===== src/rtl/vga_pattern_gen.sv =====
// vga_pattern_gen: test-pattern source for the VGA output stage.
// Two-stage pipeline: stage 1 captures coordinates, display-active and the
// effective mode; stage 2 renders the pattern and registers RGB and de_o.
// Optional 1-pixel white border is compiled in when VGA_PGEN_BORDER_EN is defined.
module vga_pattern_gen #(
  parameter int H_ACTIVE   = 640,
  parameter int V_ACTIVE   = 480,
  parameter int BAR_W      = 80,
  parameter int CHECK_LOG2 = 5
) (
  input  logic        clk,
  input  logic        rst,
  input  logic [11:0] Xpos,
  input  logic [11:0] Ypos,
  input  logic        Disp_activ,
  input  logic [3:0]  mode,
  output logic [7:0]  R_o,
  output logic [7:0]  G_o,
  output logic [7:0]  B_o,
  output logic        de_o,
  output logic [7:0]  frame_cnt_o
);

  logic        frame_start;
  logic [3:0]  active_mode;
  logic [7:0]  frame_cnt;
  logic [3:0]  eff_mode;
  logic [7:0]  eff_cnt;

  logic [11:0] s1_x;
  logic        s1_y_bit;
  logic        s1_de;
  logic [3:0]  s1_mode;
  logic [5:0]  s1_cnt;
`ifdef VGA_PGEN_BORDER_EN
  logic        s1_border;
`endif

  logic [11:0] bar_q;
  logic [2:0]  bar_idx;
  logic [23:0] pix;

  // A frame start loads the new mode and bumps the count; that same pixel
  // must already see the new values, so bypass the registers on that cycle.
  always_comb begin
    frame_start = Disp_activ && (Xpos == 12'd0) && (Ypos == 12'd0);
    eff_mode    = frame_start ? mode : active_mode;
    eff_cnt     = frame_start ? (frame_cnt + 8'd1) : frame_cnt;
  end

  // Frame-boundary state: mode only changes at frame start so frames never tear.
  always_ff @(posedge clk or negedge rst) begin
    if (!rst) begin
      active_mode <= 4'd0;
      frame_cnt   <= 8'd0;
    end else if (frame_start) begin
      active_mode <= mode;
      frame_cnt   <= frame_cnt + 8'd1;
    end
  end

  // Stage 1: capture everything the renderer needs for this pixel.
  always_ff @(posedge clk or negedge rst) begin
    if (!rst) begin
      s1_x      <= 12'd0;
      s1_y_bit  <= 1'b0;
      s1_de     <= 1'b0;
      s1_mode   <= 4'd0;
      s1_cnt    <= 6'd0;
`ifdef VGA_PGEN_BORDER_EN
      s1_border <= 1'b0;
`endif
    end else begin
      s1_x      <= Xpos;
      s1_y_bit  <= Ypos[CHECK_LOG2];
      s1_de     <= Disp_activ;
      s1_mode   <= eff_mode;
      s1_cnt    <= eff_cnt[5:0];
`ifdef VGA_PGEN_BORDER_EN
      s1_border <= (Xpos == 12'd0) || (Xpos == 12'(H_ACTIVE - 1)) ||
                   (Ypos == 12'd0) || (Ypos == 12'(V_ACTIVE - 1));
`endif
    end
  end

  // Pattern renderer: pure function of the stage-1 values.
  always_comb begin
    pix     = 24'h000000;
    bar_q   = s1_x / 12'(BAR_W);
    bar_idx = (bar_q > 12'd7) ? 3'd7 : bar_q[2:0];
    case (s1_mode)
      4'd1: pix = 24'hFFFFFF;
      4'd2: begin
        case (bar_idx)
          3'd0:    pix = 24'hFFFFFF;
          3'd1:    pix = 24'hFFFF00;
          3'd2:    pix = 24'h00FFFF;
          3'd3:    pix = 24'h00FF00;
          3'd4:    pix = 24'hFF00FF;
          3'd5:    pix = 24'hFF0000;
          3'd6:    pix = 24'h0000FF;
          default: pix = 24'h000000;
        endcase
      end
      4'd3: pix = (s1_x[CHECK_LOG2] ^ s1_y_bit) ? 24'hFFFFFF : 24'h000000;
      4'd4: pix = {s1_x[7:0], s1_x[7:0], s1_x[7:0]};
      4'd5: pix = (s1_x[9:4] == s1_cnt) ? 24'hFFFFFF : 24'h000000;
      4'd6: pix = 24'hFF0000;
      4'd7: pix = 24'h00FF00;
      4'd8: pix = 24'h0000FF;
      default: pix = 24'h000000;
    endcase
`ifdef VGA_PGEN_BORDER_EN
    if (s1_border && (s1_mode != 4'd0)) pix = 24'hFFFFFF;
`endif
    if (!s1_de) pix = 24'h000000;
  end

  // Stage 2: register the rendered pixel and the delayed display-enable.
  always_ff @(posedge clk or negedge rst) begin
    if (!rst) begin
      R_o  <= 8'd0;
      G_o  <= 8'd0;
      B_o  <= 8'd0;
      de_o <= 1'b0;
    end else begin
      R_o  <= pix[23:16];
      G_o  <= pix[15:8];
      B_o  <= pix[7:0];
      de_o <= s1_de;
    end
  end

  assign frame_cnt_o = frame_cnt;

endmodule


===== config.mk =====
export PLATFORM = asap7
export DESIGN_NAME = vga_pattern_gen
export DESIGN_NICKNAME = d
export VERILOG_FILES = /design/src/rtl/vga_pattern_gen.sv
export SDC_FILE = /design/constraint.sdc
export NUM_CORES = 1
export LEC_CHECK = 0
export BUFFER_PORTS_ARGS = -buffer_cell BUFx2_ASAP7_75t_R
export CAP_MARGIN = 20
export CELL_PAD_IN_SITES_DETAIL_PLACEMENT = 1
export CELL_PAD_IN_SITES_GLOBAL_PLACEMENT = 1
export CORE_MARGIN = 1.5
export CORE_UTILIZATION = 40
export CORNER = BC
export DETAILED_ROUTE_END_ITERATION = 10
export PLACE_DENSITY = 0.85
export SLEW_MARGIN = 15
export SYNTH_ARGS = -nofsm -noshare
export SYNTH_HDL_FRONTEND = slang
export SYNTH_SLANG_ARGS = --single-unit

===== constraint.sdc =====
# times in ps, capacitances in fF
create_clock -name clk -period 231 [get_ports clk]
set_clock_uncertainty 5 [all_clocks]
set_input_delay 11.55 -clock clk [delete_from_list [all_inputs] [get_ports clk]]
set_output_delay 11.55 -clock clk [all_outputs]
set_load 0.5 [all_outputs]

==> results.cfg, run 1 <==
[drt]
vias = 3620
drt-pass1-iter-count = 3
ant_nets = 0
routed_wl_mm = 1.206
drt_iter0_markers = 49
drc = 0
wire_per_inst_um = 2.041
post_drt_via_cell_ratio = 6.125

[setup_path]
cp.required_ps = 255
crit_chain = INVx1 > NAND2x1 > AO32x1 > OR4x1 > AND4x1 > OA21x2 > OA31x2
reg2reg_depth = 7
arrival_ps = 267
worst-path-max-fanout = 8
critPathKind = register to register
critPathLaunchType = register
cp_slowest_cell = DFFASRHQNx1
endpoint_kind = register
cp_slowest_stage_delay_ps = 57

[yosys]
syn_avg_cell_area_um2 = 0.1449
yosysTopAreaCellShare = 0.4462
yosysTopAreaCell = DFFASRHQNx1
netlist_area_um2 = 43.33
ys_ff_latch = 51
ys_seq_area_frac = 0.4462
yosysWarnings = 1
async_flop_share = 1.000
ys.flop_type = DFFASRHQNx1
synthCells = 299
yosysMostFrequentCell = INVx1
synth_area_leaders = DFFASRHQNx1 45%, INVx1 5.6%, XNOR2x2 5.2%
synth_common_cells = 55 x INVx1, 51 x DFFASRHQNx1, 25 x AND3x1
yosysUniqueCellTypes = 33

[power]
ir_drop_mv = 4.003
finalPower_w = 0.0005503
p_leak_nw = 34.97
power_density_mw_per_mm2 = 8933

[sta]
setup_viol = 23
tightest_slew_ps = 163.2
finalHoldViolCount = 1
fmax_ghz = 4.114
fin_crit_ps = 243.1
slew_violations = 0
rsz0062_at_grt = true
worst_slack_ps = -12.09
finalCritPeriodShare = 1.052
hold-worst-slack_ps = -0.8989
slew_headroom = 0.4900

[clock_tree]
cts_max_level = 2
clk_latency_ps = 44
cts.path.max_buffers = 2
root_buffer = BUFx2
clk_pin_slew_ps = 33
cts.sinks = 51
cts_tree = done
numCtsBuffers = 5

[global_route]
grt.overflow.total = 0
grt_usage = 0.08181
grt_pass1_wl_mm = 1.901
grt_max_degree = 52
grt_pass1_vias = 3715

[placed_design]
dp_hpwl_um = 765.7
port_buffers = 63
place_inst = 504
routabilityCongestion = 0.5599

[floorplan]
fp.dieArea_um2 = 179.8
core_area_um2 = 106.4
io-pin-count = 64
dieWidth_um = 13.41
start_util = 0.4073
dieHeight_um = 13.41
row_count = 38

[status]
violations = hold timing, setup timing
status = complete, but fails checks

[layout]
num_antenna_cells = 0
fillCellCount = 799
final_nets = 545
fin_cells = 591
finish.utilization = 0.5791
drive_gt1_frac = 0.4932
area_growth_pct = 42.16

[worst_hold_path]
hold_path_class = input pin to asynchronous set/reset pin

[job]
max-cap-violations = 0
flip-flops by register name, summed over array words and instances, names as in the netlist:
| name | cells |
|---|---|
| frame_cnt_o | 8 |
| R_o | 8 |
| s1_de | 1 |
| s1_y_bit | 1 |
| B_o | 8 |
| de_o | 1 |
| G_o | 8 |
| s1_mode | 4 |
| s1_x | 12 |
layout by cell type, fill, tap and decap left out, types with 2 or more instances in the layout:
cell type	instances
BUFx2	136
INVx1	52
DFFASRHQNx1	51
TIEHIx1	51
BUFx3	34
AND3x1	25
OA21x2	19
XNOR2x2	14
NAND2x1	14
AND2x2	12
AOI21x1	11
BUFx6f	9
OR4x1	8
OA31x2	8
AOI221x1	8
OR3x1	7
AND4x1	7
NOR2x1	6
AND2x4	4
OAI21x1	4
OR5x1	4
AO21x1	3
AND5x1	2
AO32x1	2
AO21x2	2
INVx3	2
OR2x2	2
OA22x2	2
NOR3x1	2
BUFx8	2
final timing paths:
path	start	end	slack [ps]
hold / removal	rst	G_o[1]$_DFF_PN0_	-0.9
setup / recovery	s1_x[8]$_DFF_PN0_	R_o[0]$_DFF_PN0_	-12
min in group clk	Xpos[5]	s1_x[5]$_DFF_PN0_	8
max in group asynchronous	rst	frame_cnt_o[6]$_DFFE_PN0P_	186
hold reg to reg	frame_cnt_o[7]$_DFFE_PN0P_	frame_cnt_o[7]$_DFFE_PN0P_	41
setup reg to reg	s1_x[8]$_DFF_PN0_	R_o[0]$_DFF_PN0_	-12
report_power, final:
| part | total (W) | leakage (nW) | internal, W | switching, W |
|---|---|---|---|---|
| combinational | 0.000148 | 28.8 | 0.0000743 | 0.0000734 |
| clock | 0.000177 | 0.587 | 0.0000717 | 0.000105 |
| sequential | 0.000225 | 5.58 | 0.000221 | 0.00000431 |
what timing repair did:
action / 4_1_cts / 5_1_grt
endpoints found under the hold margin: 57 / 0
resized for setup: 5 / 0
setup buffers: 11 / 0
gates cloned: 1 / 0
pin swaps: 14 / 4
hold buffers: 67 / 0
setup endpoints to repair: 24 / 26
final cells by class:
cell class / instances / area [um2] / area share
clock buffers: 7 / 0.7144 / 0.01160
repair buffers: 174 / 13.84 / 0.2246
multi-input cells: 176 / 20.70 / 0.3361
clock inverters: 1 / 0.08748 / 0.001420
inverters: 55 / 2.479 / 0.04024
flip-flops and latches: 51 / 19.33 / 0.3138
well taps: 76 / 2.216 / 0.03598
tie cells: 51 / 2.231 / 0.03621
per-stage QoR:
step                      worst slack [ps]  cell area, um2  TNS [ps]
after global routing                -14.99           61.60    -222.5
after floorplan                     0.8813           45.94         0
after CTS                           -5.873           61.60    -56.29
final                               -12.09           61.60    -149.2
after global placement              -5.169           54.70    -46.91
after detailed placement            -10.90           54.70    -122.6
worst max-delay path: cells and delay by family (launching register included):
kind	cells	cell delay, ps
compound gates	3	78
buf+inv	1	22
flops	1	57
simple gates	3	64
cells by family after synthesis:
kind of cell	after synthesis	share of synthesized area
AOI/OAI and AO/OA	64	0.2019
xor gates and xnor gates	16	0.05956
adders and majority gates	1	0.003028
buffers and inverters	71	0.08244
DFF	51	0.4462
other	1	0.001009
and+or+nand+nor	95	0.2059
layer usage:
metal  track usage  routed length [um]  vias up
M5         0.01860                  32        0
M1               -                   -     1388
M4         0.02958                  93       31
M7               0                   0        -
M3          0.1965                 686      195
M6               0                   0        0
M2          0.1476                 394     2006
No activity file was read; power rests on OpenSTA's default activity.
==> inputs of run 2 (changes only) <==
Settings changed: ABC_CLOCK_PERIOD_IN_PS set to 231, REMOVE_ABC_BUFFERS set to 1.
==> results.cfg, run 2 (synthesis results as in run 1) <==
[status]
status = complete, but fails checks
violations = setup timing

[layout]
num_antenna_cells = 0
top_register = s1_x
final_nets = 543
area_growth_pct = 40.44
final_cell_mix = 134 x BUFx2, 53 x INVx1, 51 x DFFASRHQNx1, 51 x TIEHIx1, 39 x BUFx3
largest_reg_flops = 12
postLayoutCellArea_um2 = 60.86
finish.utilization = 0.5721
drive_gt1_frac = 0.4834
mostFrequentLayoutCell = BUFx2

[job]
max-cap-violations = 0

[setup_path]
worst-path-max-fanout = 8
crit_chain = BUFx3 > AND3x1 > OA21x2 > OR4x1 > AND4x1 > OA21x2 > OA31x2
cp_slowest_stage_delay_ps = 59
critPathLaunchType = register
cp_common_cell = OA21x2
endpoint_kind = register
cp.required_ps = 255
critPathKind = register to register
arrival_ps = 265
cp_slowest_cell = DFFASRHQNx1

[clock_tree]
cts.path.max_buffers = 2
clk_latency_ps = 44
numCtsBuffers = 5
cts_max_level = 2
root_buffer = BUFx2
cts_tree = done
cts.sinks = 51
clk_pin_slew_ps = 32

[power]
finalPower_w = 0.0005408
p_leak_nw = 34.18
power_density_mw_per_mm2 = 8887
ir_drop_mv = 2.850

[floorplan]
dieHeight_um = 13.41
fp.dieArea_um2 = 179.8
io-pin-count = 64
start_util = 0.4073
row_count = 38
core_area_um2 = 106.4
dieWidth_um = 13.41

[global_route]
grt_max_degree = 52
grt_pass1_wl_mm = 1.767
grt_usage = 0.07563
grt.overflow.total = 0
grt_pass1_vias = 3591

[drt]
drt_iter0_markers = 75
routed_wl_mm = 1.119
drt-pass1-iter-count = 2
wire_per_inst_um = 1.900
ant_nets = 0
drc = 0
post_drt_via_cell_ratio = 6.044
vias = 3560

[sta]
finalHoldViolCount = 0
tightest_slew_ps = 172.1
fin_crit_ps = 241.0
fmax_ghz = 4.149
rsz0062_at_grt = true
slew_violations = 0
slew_headroom = 0.4623
worst_slack_ps = -10.05
finalCritPeriodShare = 1.043
hold-worst-slack_ps = 2.712
setup_viol = 16

[placed_design]
pre_cts_slack_ps = -8.663
routabilityCongestion = 0.5831
port_buffers = 63
dpl_cell_area_um2 = 54.95
dp_hpwl_um = 788.1

[worst_hold_path]
hold_path_class = input pin to asynchronous set/reset pin
## run 2: power by group
group | internal (W) | leakage (nW) | switching, W
logic | 0.0000702 | 28.0 | 0.0000700
registers | 0.000221 | 5.58 | 0.00000407
clock network | 0.0000741 | 0.565 | 0.000101
## run 2: final timing paths
kind / start / endpoint / slack, ps / cells past startpoint
worst max-delay path: s1_x[8]$_DFF_PN0_ / R_o[3]$_DFF_PN0_ / -10 / 7
worst min-delay path: rst / G_o[0]$_DFF_PN0_ / 3 / 2
worst max register to register: s1_x[8]$_DFF_PN0_ / R_o[3]$_DFF_PN0_ / -10 / 7
worst min register to register: frame_cnt_o[7]$_DFFE_PN0P_ / frame_cnt_o[7]$_DFFE_PN0P_ / 38 / 2
max in group asynchronous: rst / s1_x[5]$_DFF_PN0_ / 178 / 2
min in group clk: Xpos[11] / s1_x[11]$_DFF_PN0_ / 9 / 5
## run 2: layer usage
| metal | part of all wire | vias to the layer above | global-route usage | wire, um |
|---|---|---|---|---|
| M1 | - | 1385 | - | - |
| M2 | 0.34 | 1988 | 0.1446 | 381 |
| M3 | 0.55 | 150 | 0.1754 | 619 |
| M4 | 0.081 | 37 | 0.02826 | 91 |
| M5 | 0.023 | 0 | 0.01565 | 26 |
| M6 | 0 | 0 | 0 | 0 |
| M7 | 0 | - | 0 | 0 |
## run 2: area by class of cell
| type | instances | area, um2 |
|---|---|---|
| Inverter | 55 | 2.435 |
| Clock buffer | 8 | 0.7873 |
| Sequential cell | 51 | 19.33 |
| Timing Repair Buffer | 172 | 13.47 |
| Tie cell | 51 | 2.231 |
| Fill cell | 815 | 45.52 |
| Multi-Input combinational cell | 176 | 20.38 |
| Tap cell | 76 | 2.216 |
## run 2: through the flow
step | std cells | setup TNS [ps]
6_report | 589 | -144.8
5_1_grt | 589 | -253.3
4_1_cts | 587 | -150.2
3_5_place_dp | 512 | -109.7
3_3_place_gp | 512 | -50.50
2_1_floorplan | 333 | -875.4
## run 2: worst max-delay path, delay by kind of cell, from the launching register on
kind,cells,cell delay (ps)
compound gates,3,71
buf+inv,1,24
flops,1,59
simple gates,3,66
## run 2: repair_timing
action	CTS	global route
gates resized for setup	0	2
pin swaps	0	0
hold buffers	64	1
setup buffers	3	1
hold endpoints to repair	57	1
endpoints found under the setup margin	16	24
